$ cat src/rtl/rr_mux_arbiter_4.sv
// Round-robin arbiter and sequencer for a shared 4:1 packet mux; grant is held until the last beat.
// Optional stall timeout is enabled by defining ARB_TIMEOUT_EN.
module rr_mux_arbiter_4 #(
  parameter int DATA_W   = 8,
  parameter int MAX_HOLD = 16
) (
  input  logic                clk,
  input  logic                rst_n,
  input  logic [3:0]          req,
  input  logic [4*DATA_W-1:0] in_data,
  input  logic [3:0]          in_last,
  output logic [3:0]          in_ready,
  output logic                out_valid,
  output logic [DATA_W-1:0]   out_data,
  output logic                out_last,
  input  logic                out_ready,
  output logic [3:0]          grant,
  output logic [1:0]          sel,
  output logic                busy,
  output logic                timeout
);

  typedef enum logic {IDLE, GRANT} state_t;

  state_t      state, state_nxt;
  logic [3:0]  grant_nxt;
  logic [1:0]  sel_nxt;
  logic        busy_nxt;
  logic [1:0]  ptr, ptr_nxt;
  logic [2:0]  pick;
  logic        release_now;

  if (MAX_HOLD < 2 || MAX_HOLD > 255) begin : g_bad_max_hold
    $error("rr_mux_arbiter_4: MAX_HOLD must be 2..255");
  end

  // Returns {found, index}: first set bit of r searching start, start+1, ... (mod 4).
  function automatic logic [2:0] rr_pick(input logic [3:0] r, input logic [1:0] start);
    logic [2:0] res;
    logic [1:0] idx;
    res = '0;
    for (int k = 3; k >= 0; k--) begin
      idx = start + 2'(k);
      if (r[idx]) res = {1'b1, idx};
    end
    return res;
  endfunction

  always_comb begin
    out_valid = 1'b0;
    out_data  = '0;
    out_last  = 1'b0;
    in_ready  = '0;
    if (state == GRANT) begin
      out_valid = req[sel];
      out_data  = in_data[sel*DATA_W +: DATA_W];
      out_last  = in_last[sel];
      in_ready  = grant & {4{out_ready}};
    end
  end

  assign release_now = (state == GRANT) && ((out_valid && out_ready && out_last) || timeout);

`ifdef ARB_TIMEOUT_EN
  localparam logic [7:0] HOLD_LAST = 8'(MAX_HOLD - 1);
  logic [7:0] stall_cnt;

  // Only cycles where the granted lane has nothing to offer count; sink backpressure does not.
  assign timeout = (state == GRANT) && !req[sel] && (stall_cnt == HOLD_LAST);

  always_ff @(posedge clk or negedge rst_n) begin
    if (!rst_n) begin
      stall_cnt <= '0;
    end else if (state != GRANT || req[sel] || release_now) begin
      stall_cnt <= '0;
    end else begin
      stall_cnt <= stall_cnt + 8'd1;
    end
  end
`else
  assign timeout = 1'b0;
`endif

  always_comb begin
    state_nxt = state;
    grant_nxt = grant;
    sel_nxt   = sel;
    busy_nxt  = busy;
    ptr_nxt   = ptr;
    pick      = '0;
    case (state)
      IDLE: begin
        pick = rr_pick(req, ptr);
        if (pick[2]) begin
          state_nxt = GRANT;
          grant_nxt = 4'(4'b0001 << pick[1:0]);
          sel_nxt   = pick[1:0];
          busy_nxt  = 1'b1;
        end
      end
      GRANT: begin
        if (release_now) begin
          // The released lane is masked out so it only wins again via IDLE when nobody else asks.
          ptr_nxt = sel + 2'd1;
          pick    = rr_pick(req & ~grant, sel + 2'd1);
          if (pick[2]) begin
            grant_nxt = 4'(4'b0001 << pick[1:0]);
            sel_nxt   = pick[1:0];
          end else begin
            state_nxt = IDLE;
            grant_nxt = '0;
            sel_nxt   = '0;
            busy_nxt  = 1'b0;
          end
        end
      end
      default: state_nxt = IDLE;
    endcase
  end

  always_ff @(posedge clk or negedge rst_n) begin
    if (!rst_n) begin
      state <= IDLE;
      grant <= '0;
      sel   <= '0;
      busy  <= 1'b0;
      ptr   <= '0;
    end else begin
      state <= state_nxt;
      grant <= grant_nxt;
      sel   <= sel_nxt;
      busy  <= busy_nxt;
      ptr   <= ptr_nxt;
    end
  end

endmodule

$ cat config.mk
export PLATFORM = asap7
export DESIGN_NAME = rr_mux_arbiter_4
export DESIGN_NICKNAME = d
export VERILOG_FILES = /design/src/rtl/rr_mux_arbiter_4.sv
export SDC_FILE = /design/constraint.sdc
export NUM_CORES = 1
export LEC_CHECK = 0
export ABC_AREA = 1
export BUFFER_PORTS_ARGS = -buffer_cell BUFx2_ASAP7_75t_R
export CORE_MARGIN = 0.75
export CORE_UTILIZATION = 40
export CORNER = WC
export CTS_BUF_LIST = BUFx8_ASAP7_75t_R
export DETAILED_ROUTE_END_ITERATION = 8
export MAX_ROUTING_LAYER = M5
export PLACE_DENSITY = 0.66
export SLEW_MARGIN = 5
export SYNTH_ARGS = -nofsm -noshare
export SYNTH_HDL_FRONTEND = slang
export SYNTH_SLANG_ARGS = --single-unit
$ cat constraint.sdc
# times in ps, capacitances in fF
create_clock -name clk -period 629 [get_ports clk]
set_input_delay 62.9 -clock clk [delete_from_list [all_inputs] [get_ports clk]]
set_output_delay 62.9 -clock clk [all_outputs]
set_load 0.5 [all_outputs]
# ---- Word level (Yosys, flattened, before mapping)
# Index checks and enable logic that the tools add are counted.
# Widths: inputs -> output; s select.
dict set report word_totals {
  inputBits 43
  reg_bits 10
  wordCells 88
}
dict set report op_classes {
  muxes 51
  bitwise_logic 4
  addsub 7
  n_reduce_logical 6
  shifts 3
  order_cmp 9
  n_eq_ne 3
}
# op count
set ops {}
lappend ops {{$mux 3} 11}
lappend ops {{$shiftx 32x6->8} 1}
lappend ops {{$lt 2x3->1 const B} 9}
lappend ops {{$bmux 1 s2} 10}
lappend ops {{$mux 1} 18}
lappend ops {{$mux 4} 4}
lappend ops {{$add 2x2->2 const B} 4}
lappend ops {{$and 4x4->4} 2}
lappend ops {{$mux 8} 1}
lappend ops {{$pmux 4 s2} 1}
lappend ops {{$shl 1x2->4 const A} 2}
lappend ops {{$add 2x1->2 const B} 3}
lappend ops {{$mux 2} 3}
lappend ops {{$ne 2x1->1 const B} 2}
lappend ops {{$not 4->4} 1}
lappend ops {{$pmux 1 s2} 2}
lappend ops {{$pmux 2 s2} 1}
lappend ops {{$reduce_and 2->1} 2}
lappend ops {{$logic_and 1x1->1} 3}
lappend ops {{$reduce_and 3->1} 1}
lappend ops {{$ne 2x2->1 const B} 1}
lappend ops {{$not 1->1} 1}

# ---- Longest topological paths before layout
# Gate-level depths: netlist of run 1.
dict set report depth {
  depth_word 14
  ltp_mapped 11
}

# ---- Least setup slack after synthesis of run 1
# Ideal clock, no wire load.
dict set report synth_timing {
  kind {register to register}
  startpoint {register sel[0]}
  endpoint {register sel[0]}
  period_less_slack_ps 427.4
  stages_incl_launch_ff 12
  n_path_buf 2
  slack_ps 201.6
  t_arrival_ps 390.6
  path_cell_list {DFFASRHQNx1 BUFx12f BUFx12f NAND3x2 INVx2 OAI21x1 NAND2x2 OAI21x1 NAND2x1 AOI21x1 NOR2x1 OAI21x1}
}
dict set report synth_between {
  elab_chain_cells 13
  word_cells_on_any_way 32
  cone_classes {add/sub (4); eq/ne (1); mux (23); reduce/logical (4)}
}
# item line
set synth_lines {}
lappend synth_lines {{start, declared} 18} ;# output logic [1:0] sel,
lappend synth_lines {{start signal, assigned} 131} ;# sel <= sel_nxt;
lappend synth_lines {{$add 2x1->2} 105} ;# pick = rr_pick(req & ~grant, sel + 2'd1);
lappend synth_lines {{$add 2x2->2} 43} ;# idx = start + 2'(k);
lappend synth_lines {{$bmux 1 s2} 44} ;# if (r[idx]) res = {1'b1, idx};
lappend synth_lines {{$mux 1 (not written as such)} 44}
lappend synth_lines {{$mux 3 (4 in a row)} 44}
lappend synth_lines {{$mux 3} 102} ;# if (release_now) begin
lappend synth_lines {{$mux 3} 91} ;# case (state)
lappend synth_lines {{$mux 2} 106} ;# if (pick[2]) begin
lappend synth_lines {{$mux 2} 102}
lappend synth_lines {{$pmux 2 s2} 91}
# Parallel ways exist; a longest one is shown, timed or not. The select of a mux whose other input is x is not followed.
# A chain may end at the register's enable or synchronous reset.

# ---- Final worst setup path of run 1
dict set report layout_timing {
  startpoint {register ptr[0]}
  endpoint {register grant[0]}
}
dict set report layout_between {
  elab_chain_cells 11
  word_cells_on_any_way 21
  cone_classes {add/sub (3); eq/ne (1); shift (1); mux (15); reduce/logical (1)}
}
# item line
set layout_lines {}
lappend layout_lines {{start, declared} 29} ;# logic [1:0] ptr, ptr_nxt;
lappend layout_lines {{start signal, assigned} 133} ;# ptr <= ptr_nxt;
lappend layout_lines {{$add 2x2->2} 43}
lappend layout_lines {{$bmux 1 s2} 44}
lappend layout_lines {{$mux 1 (not written as such)} 44}
lappend layout_lines {{$mux 3 (3 in a row)} 44}
lappend layout_lines {{$mux 3 *} 44}
lappend layout_lines {{$mux 3 *} 91}
lappend layout_lines {{$shl 1x2->4} 96} ;# grant_nxt = 4'(4'b0001 << pick[1:0]);
lappend layout_lines {{$mux 4} 94} ;# if (pick[2]) begin
lappend layout_lines {{$pmux 4 s2} 91}
lappend layout_lines {{end signal, assigned} 130} ;# grant <= grant_nxt;
lappend layout_lines {{end, declared} 17} ;# output logic [3:0] grant,
# Every way passes the cells marked *; elsewhere a longest branch is shown, timed or not. The select of a mux whose other input is x is not followed.

==> results.md, run 1 <==
* Netlist cell types at 30
* Final worst slack at slightly below 90 ps
* Worst Skew at ~1.8 ps
* Maxcap violations at 0
* Global Route M4 Usage at under 10%
* Most common cell in the netlist: OA21x2
* CTS root buf: BUFx8
* Sequential cell area at around 3.8 um2
* Arrival @ worst endpoint at ~570 ps
* Finished Cell Area at 32.5 um2
* Final GP Congestion at 0.612
* GR Util M3 at roughly 15%
* Int Power at around 0.16 mW
* Clock power share at ~7.1%
* Largest net degree at the start of global routing at 22
* Vias in the first global route at roughly 2200
* Via count at 2249
* Yosys top cell by area: OA21x2
* CTS tree: done
* Crit Path Max Fanout at 12
* PD cells at ~10000 mW/mm2
* Worst slew pin tran at around 180 ps
* CTS Buffer Depth at 2
* I/O Pins at 65
* Seq pwr share at between 10% and 20%
* Synth top area cells: OA21x2, DFFASRHQNx1, NAND2x1
* RSZ-0062 raised after global routing: false
* Leakage at between 300 and 400 nW
* Hold Path Class: in2async
* DIE WIDTH at between 9 and 10 um
* Worst setup SP type: flop
* XOR/XNOR Fraction of Synth Area at 2.47%
* Setup repair bufs after CTS at 0
* Critical Path RT at between 600 and 700 ps
* Worst-path clk slew at around 17 ps
* Post-CTS sizing at 0
* Die Height at 9.66 um
* Async S/R FF share, synth at between 90% and 100%
* CP Cell Sequence: INVx2, NAND2x1, NAND2x1, AND2x2, AOI21x1, NOR2x1, AND2x2, AOI21x1
* Gate power share at approximately 80%
* # clock sinks at 10
* Final hold violation count at 0
* Largest family of logic cells by synthesized area: compound AO/OA/AOI/OAI gates
* Post-DP Area at about 32 um2
* Final setup violation count at 0
* Fmax achieved at around 1900 MHz
* Adder-cell share of the synthesized area at 0%
* Tmin final at approximately 540 ps
* Final net count at ~350
* Initial core utilization at between 40% and 50%
* Synth cell count leaders: OA21x2, NAND2x1, AOI21x1, NOR2x1, INVx1
* First-pass iteration count of the detailed router at 3
* GRT overflow at 0
* Fraction of the yosys area taken by sequential cells at roughly 14%
* Synth Register Bits at 10
* Wire length of the first global-routing pass at ~1000 um
* FILL cells at ~380
* Final period util at 85.9%
* Simple-Gate Fraction of Synth Area at a little under a third
* Outcome: completed
* Die ar. at around 93 um2
* Row cnt at 29
* Max stage delay on crit path at ~150 ps
* Vias/cell at ~6
* Hpwl dp at 489 um
* Yosys top cell area share at between 10% and 20%
* Critical path class: reg2reg
* Synthesis warning total at 1
* Clock latency on the worst-skew pair at around 60 ps
* Synth-to-layout area growth at 22.2%
* Routed wire length at 596 um
* GR Layer Usage M2 at roughly 20%
* Synth Area per Inst at about 0.11 um2
* Diodes inserted at 0
* Max-slew violations at 0
* Compound-Gate Fraction of Synth Area at between 40% and 50%
* CTS buffer count at 3
* Tot GR Track Use at around 11%
* Slew headroom at a little over two fifths
* Syn Inst Count at around 240
* Hold_buf cts at 0
* Multi-input gate area at around 20 um2
* Final TNS setup at 0 ps
* Gr busiest metal: M2
* Post-DRT Antenna Nets at 0
* Maximum vdd ir drop at ~0.0021 V
* Setup WS pre-CTS at between 80 and 90 ps
* Share of cells above drive strength 1 at about half
* Synthesized area at between 20 and 30 um2
* Net switching power at about 0.16 mW
* Core area at roughly 63 um2
* Crit path capture type: flop
* Sw Share at 49.4%
* Port buffer count at 63
* Iteration-0 DRC Markers at 59
* CP max-delay cell: DFFASRHQNx1
* CTS H-Tree Depth at 1
* Drt wl/cell at ~1.6 um
* DRC errors left at 0
* Dominant register cell in the synthesized netlist: DFFASRHQNx1
* Finished Core Util at between 50% and 60%
* Final Total Pwr at between 0.3 and 0.4 mW
power groups by stage:
stage	clock (mW)	sequential, mW	combinational, mW
floorplan	0	0.0342	0.230
global placement	0	0.0410	0.256
detailed placement	0	0.0410	0.258
CTS	0.0227	0.0407	0.259
global route	0.0235	0.0419	0.273
finish	0.0226	0.0407	0.257
final cells by class:
class / instances / share of cell area, %
flip-flops and latches: 10 / 11.7
well taps: 58 / 5.20
clock buffers: 4 / 2.15
multi-input cells: 187 / 60.0
repair buffers: 70 / 15.7
inverters: 26 / 3.85
tie cells: 11 / 1.48
worst paths after layout:
check | depth (start not counted) | to | start | slack, ps
worst min register to register | 2 | busy | busy | 114
max in group asynchronous | 1 | sel[0] | rst_n | 604
worst max-delay path | 8 | grant[0] | ptr[0] | 89
worst max register to register | 8 | grant[0] | ptr[0] | 89
worst min-delay path | 1 | busy | rst_n | 5
min in group clk | 5 | ptr[0] | out_ready | 109
through the flow:
stage / std cells / hold slack, ps
after floorplan: 252 / 34.7
after global placement: 362 / 71.6
after detailed placement: 362 / 71.5
after CTS: 366 / 4.93
after global routing: 366 / 5.62
final: 366 / 5.03
worst max-delay path: cells and delay by family, from the launching register on:
| family | cells | cell delay, ps |
|---|---|---|
| and+or+nand+nor | 5 | 247 |
| DFF | 1 | 153 |
| buffers and inverters | 1 | 55 |
| AOI/OAI and AO/OA | 2 | 48 |
cells in the final DEF, fill, tap and decap left out, types with 2 or more instances in the layout:
cell,n
AND2x2,11
AND3x1,4
AO21x1,6
AOI21x1,25
BUFx2,70
BUFx8,4
DFFASRHQNx1,10
INVx1,20
INVx2,4
INVx3,2
NAND2x1,34
NAND3x1,2
NAND3x2,2
NOR2x1,25
OA21x2,47
OAI21x1,19
OR2x2,2
TIEHIx1,10
XOR2x2,2
layer usage:
layer / up-vias / routed length [um]
M1: 911 / -
M2: 1166 / 232
M3: 117 / 278
M4: 55 / 42
M5: 0 / 43
M6: 0 / 0
M7: - / 0
state kept, by name, indices dropped and copies added (netlist names):
name and cells:
busy 1, grant 4, ptr 2, sel 2, state 1
logic make-up after synthesis:
logic type | count (synthesis)
AO/OA/AOI/OAI | 99
other | 2
buffers and inverters | 44
flip-flops | 10
AND/OR/NAND/NOR | 84
XOR/XNOR | 4
(Power assumes the default switching activity.)
==> inputs of run 2 (changes only) <==
--- a/config.mk
+++ b/config.mk
@@ -6,14 +6,14 @@
 export NUM_CORES = 1
 export LEC_CHECK = 0
 export ABC_AREA = 1
-export BUFFER_PORTS_ARGS = -buffer_cell BUFx2_ASAP7_75t_R
+export BUFFER_PORTS_ARGS = -buffer_cell BUFx4_ASAP7_75t_R
 export CORE_MARGIN = 0.75
 export CORE_UTILIZATION = 40
 export CORNER = WC
 export CTS_BUF_LIST = BUFx8_ASAP7_75t_R
 export DETAILED_ROUTE_END_ITERATION = 8
 export MAX_ROUTING_LAYER = M5
-export PLACE_DENSITY = 0.66
+export PLACE_DENSITY_LB_ADDON = 0.12
 export SLEW_MARGIN = 5
 export SYNTH_ARGS = -nofsm -noshare
 export SYNTH_HDL_FRONTEND = slang
==> results.md, run 2 (synthesized netlist as in run 1, its figures left out) <==
* Largest delay share family, worst path: buffers and inverters
* DRC errors left at 0
* Vias in the first global route at 2208
* Tot GR Track Use at between 10% and 20%
* Worst slew pin tran at between 150 and 200 ps
* CTS tree: done
* FILL cells at roughly 380
* Max stage delay on crit path at between 100 and 150 ps
* Final hold violation count at 0
* Critical path class: reg2out
* Setup repair bufs after CTS at 0
* Critical Path RT at between 500 and 600 ps
* FF-to-FF setup slack at ~95 ps
* Maximum vdd ir drop at between 0.002 and 0.0025 V
* First-pass iteration count of the detailed router at 3
* Max-slew violations at 0
* Worst-path clk slew at roughly 17 ps
* Die Height at about 9.7 um
* Final setup violation count at 0
* Crit. Startpoint: sel[0]
* Slew headroom at 45.3%
* Drt wl/cell at about 1.7 um
* Worst setup SP type: flop
* # clock sinks at 10
* Most used cell, CP: OA21x2
* CP max-delay cell: DFFASRHQNx1
* Diodes inserted at 0
* Final period util at 86.4%
* CP Cell Sequence: INVx2, BUFx2, OA21x2, OA21x2, OA21x2, BUFx4
* Leakage at ~380 nW
* Largest Register: grant
* Synth-to-layout area growth at 28.9%
* CP bufs+invs at 3
* Arrival @ worst endpoint at about 480 ps
* Vias/cell at approximately 6.2
* Final net count at between 300 and 400
* Row cnt at 29
* Wire length of the first global-routing pass at 998 um
* Crit Path Max Fanout at 16
* Routed wire length at between 600 and 700 um
* PD cells at ~9800 mW/mm2
* Most common cell after layout, fill and taps aside: BUFx4
* Final GP Congestion at just under 0.6
* Outcome: completed
* Final TNS setup at 0 ps
* Hpwl dp at around 500 um
* Top flop regs: grant: 4 flops, ptr: 2 flops, sel: 2 flops
* Final Total Pwr at about 0.34 mW
* Crit path capture type: primary output
* Post-CTS sizing at 0
* Largest net degree at the start of global routing at 22
* CTS H-Tree Depth at 1
* Port buffer count at 63
* Tmin final at 543 ps
* GRT overflow at 0
* Clock latency on the worst-skew pair at around 60 ps
* Via count at roughly 2300
* I/O Pins at 65
* Core area at roughly 63 um2
* Max reg flops at 4
* DIE WIDTH at roughly 9.7 um
* Hold Path Class: in2async
* Die ar. at roughly 93 um2
* CTS root buf: BUFx8
* Post-DRT Antenna Nets at 0
* Fmax achieved at 1840 MHz
* FF-to-FF Start: ptr[0]
* CTS buffer count at 3
* Worst Skew at 1.75 ps
* Maxcap violations at 0
* Commonest non-fill, non-tap cells in the layout: BUFx4, OA21x2, NAND2x1
* Hold_buf cts at 0
* CTS Buffer Depth at 2
* Iteration-0 DRC Markers at 12
* Share of cells above drive strength 1 at a little under half
* RSZ-0062 raised after global routing: false
* Initial core utilization at 42.0%
## run 2: changes by cell type in the layout (fill, tap and decap cells not counted), sizes merged
cell	previous run	this run
BUF	74	73
## run 2: final timing paths
| path | end | cells past startpoint |
|---|---|---|
| worst max-delay path | out_data[6] | 6 |
| max in group asynchronous | sel[0] | 1 |
| min in group clk | busy | 2 |
| worst max register to register | grant[3] | 8 |
| worst min-delay path | busy | 1 |
| worst min register to register | busy | 2 |
## run 2: routing by layer
metal | track usage (%) | vias to the layer above | routed length (um)
M6 | - | 0 | 0
M4 | 1.91 | 54 | 47
M5 | 3.79 | 0 | 47
M1 | - | 908 | -
M2 | 21.2 | 1196 | 249
M3 | 14.7 | 119 | 269
M7 | - | - | 0
## run 2: per-stage QoR
step	hold slack (ps)	setup slack, ps	cell area (um2)	util [%]	instances
2_1_floorplan	34.7	202	27.0	-	252
4_1_cts	6.68	86.9	34.3	54.1	365
5_1_grt	6.62	68.3	34.3	54.1	365
6_report	7.17	85.6	34.3	54.1	365
3_5_place_dp	69.7	95.9	33.6	53.0	361
3_3_place_gp	69.9	103	33.6	53.0	361
## run 2: report_power, final
group          switching [mW]  internal, mW
clock network         0.00570        0.0168
registers              0.0175        0.0261
logic                   0.136         0.133
## run 2: layout make-up
class	count	area, um2	share of cell area (%)
Clock buffer	4	0.700	2.04
Sequential cell	10	3.79	11.0
Tie cell	11	0.481	1.40
Inverter	26	1.25	3.65
Timing Repair Buffer	69	6.88	20.1
Multi-Input combinational cell	187	19.5	56.9
Tap cell	58	1.69	4.93
==> inputs of run 3 (changes only) <==
==> constraint.sdc (replaced) <==
# times in ps, capacitances in fF
create_clock -name clk -period 679 [get_ports clk]
set_input_delay 67.9 -clock clk [delete_from_list [all_inputs] [get_ports clk]]
set_output_delay 67.9 -clock clk [all_outputs]
set_load 0.5 [all_outputs]
==> results.md, run 3 (synthesized netlist as in run 1, its figures left out) <==
* GRT overflow at 0
* Tot GR Track Use at between 10% and 20%
* Fmax achieved at ~1900 MHz
* Arrival @ worst endpoint at roughly 560 ps
* Post-CTS sizing at 0
* Post-DRT Antenna Nets at 0
* Final net count at 350
* Slew headroom at 45.1%
* CTS buffer count at 3
* Uppermost layer routed: M5
* Hold_buf cts at 0
* Worst Skew at 2.17 ps
* CTS tree: done
* Core area at 63.4 um2
* DRC errors left at 0
* RSZ-0062 raised after global routing: false
* DR WL M3 at between 200 and 300 um
* Largest Register: grant
* Final TNS setup at 0 ps
* Leakage at approximately 380 nW
* Crit path capture type: flop
* Worst slew pin tran at ~180 ps
* Largest net degree at the start of global routing at 25
* CTS root buf: BUFx8
* Max-slew violations at 0
* R2R depth at 9
* CTS Buffer Depth at 2
* Iteration-0 DRC Markers at 32
* Worst setup SP type: flop
* Share of cells above drive strength 1 at 47.7%
* Die ar. at between 90 and 100 um2
* Clock latency on the worst-skew pair at between 60 and 70 ps
* Wire length of the first global-routing pass at slightly below 1 mm
* Final setup violation count at 0
* Placed Cells incl. Taps at 360
* Hold Path Class: in2async
* Final GP Congestion at around 0.6
* Post-Layout Cell Count at roughly 360
* Diodes inserted at 0
* Top flop regs: grant: 4 flops, ptr: 2 flops, sel: 2 flops
* Routed wl M4 at about 42 um
* Critical path class: reg2reg
* Setup repair bufs after CTS at 0
* FILL cells at between 300 and 400
* Worst-path clk slew at approximately 18 ps
* Tmin final at 536 ps
* Vias/cell at 6.35
* Vias in the first global route at 2248
* DIE WIDTH at between 9 and 10 um
* Crit Path Max Fanout at 21
* Via count at 2310
* Critical Path RT at a little over 700 ps
* Drt wl/cell at 1.66 um
* Hpwl dp at about 500 um
* Commonest non-fill, non-tap cells in the layout: BUFx4, OA21x2, NAND2x1
* First-pass iteration count of the detailed router at 2
* PD cells at between 9000 and 10000 mW/mm2
* Initial core utilization at 42.0%
* Synth-to-layout area growth at 28.6%
* Row cnt at 29
* Outcome: completed
* Port buffer count at 63
* Maxcap violations at 0
* I/O Pins at 65
* CTS H-Tree Depth at 1
* Die Height at a little under 10 um
* Routed wire length at between 600 and 700 um
* Most common cell after layout, fill and taps aside: BUFx4
* Max reg flops at 4
* # clock sinks at 10
* Final hold violation count at 0
* M2 Routed Length at 241 um
* Final period util at between 70% and 80%
* Maximum vdd ir drop at approximately 0.0019 V
==> run 3: cell count changes in the layout (fill, tap and decap cells not counted) <==
cell / before / now
BUFx3: 1 / 0
==> run 3: metrics by stage <==
step | setup WS (ps) | cell area (um2) | power [mW] | util (%) | hold slack, ps
6_report | 143 | 34.2 | 0.309 | 54.0 | 10.6
5_1_grt | 120 | 34.2 | 0.325 | 54.0 | 10.9
4_1_cts | 146 | 34.2 | 0.311 | 54.0 | 11.1
3_5_place_dp | 148 | 33.5 | 0.289 | 52.9 | 75.0
3_3_place_gp | 152 | 33.5 | 0.288 | 52.9 | 74.9
2_1_floorplan | 252 | 27.0 | 0.245 | - | 39.7
==> run 3: final timing paths <==
check / start / end / slack [ps]
setup / recovery: sel[0] / sel[0] / 143
hold / removal: rst_n / state / 11
setup reg to reg: sel[0] / sel[0] / 143
hold reg to reg: busy / busy / 111
max in group asynchronous: rst_n / sel[1] / 655
min in group clk: busy / busy / 111
==> run 3: area by class of cell <==
class / instances / area, um2 / area share, %
repair buffers: 68 / 6.79 / 19.9
inverters: 26 / 1.25 / 3.66
multi-input cells: 187 / 19.5 / 57.0
tie cells: 11 / 0.481 / 1.41
well taps: 58 / 1.69 / 4.94
clock buffers: 4 / 0.700 / 2.05
flip-flops and latches: 10 / 3.79 / 11.1
==> run 3: where the power goes <==
part | leakage, nW | internal (mW) | switching (mW) | total [mW]
combinational | 340 | 0.123 | 0.128 | 0.251
sequential | 25.1 | 0.0241 | 0.0127 | 0.0369
clock | 13.2 | 0.0155 | 0.00560 | 0.0212
==> run 3: worst max-delay path, stage by stage (launching register included) <==
cell,delay [ps]
DFFASRHQNx1,108
BUFx2,111
NOR2x1,63
OAI21x1,51
NAND2x2,29
OAI21x1,31
NAND2x1,26
AOI21x1,30
NOR2x1,25
OAI21x1,20
==> run 3: routing by layer <==
| metal | GRT usage [%] | vias up |
|---|---|---|
| M1 | - | 905 |
| M2 | 19.4 | 1231 |
| M3 | 15.8 | 119 |
| M4 | 1.59 | 55 |
| M5 | 4.22 | 0 |
| M6 | - | 0 |
| M7 | - | - |
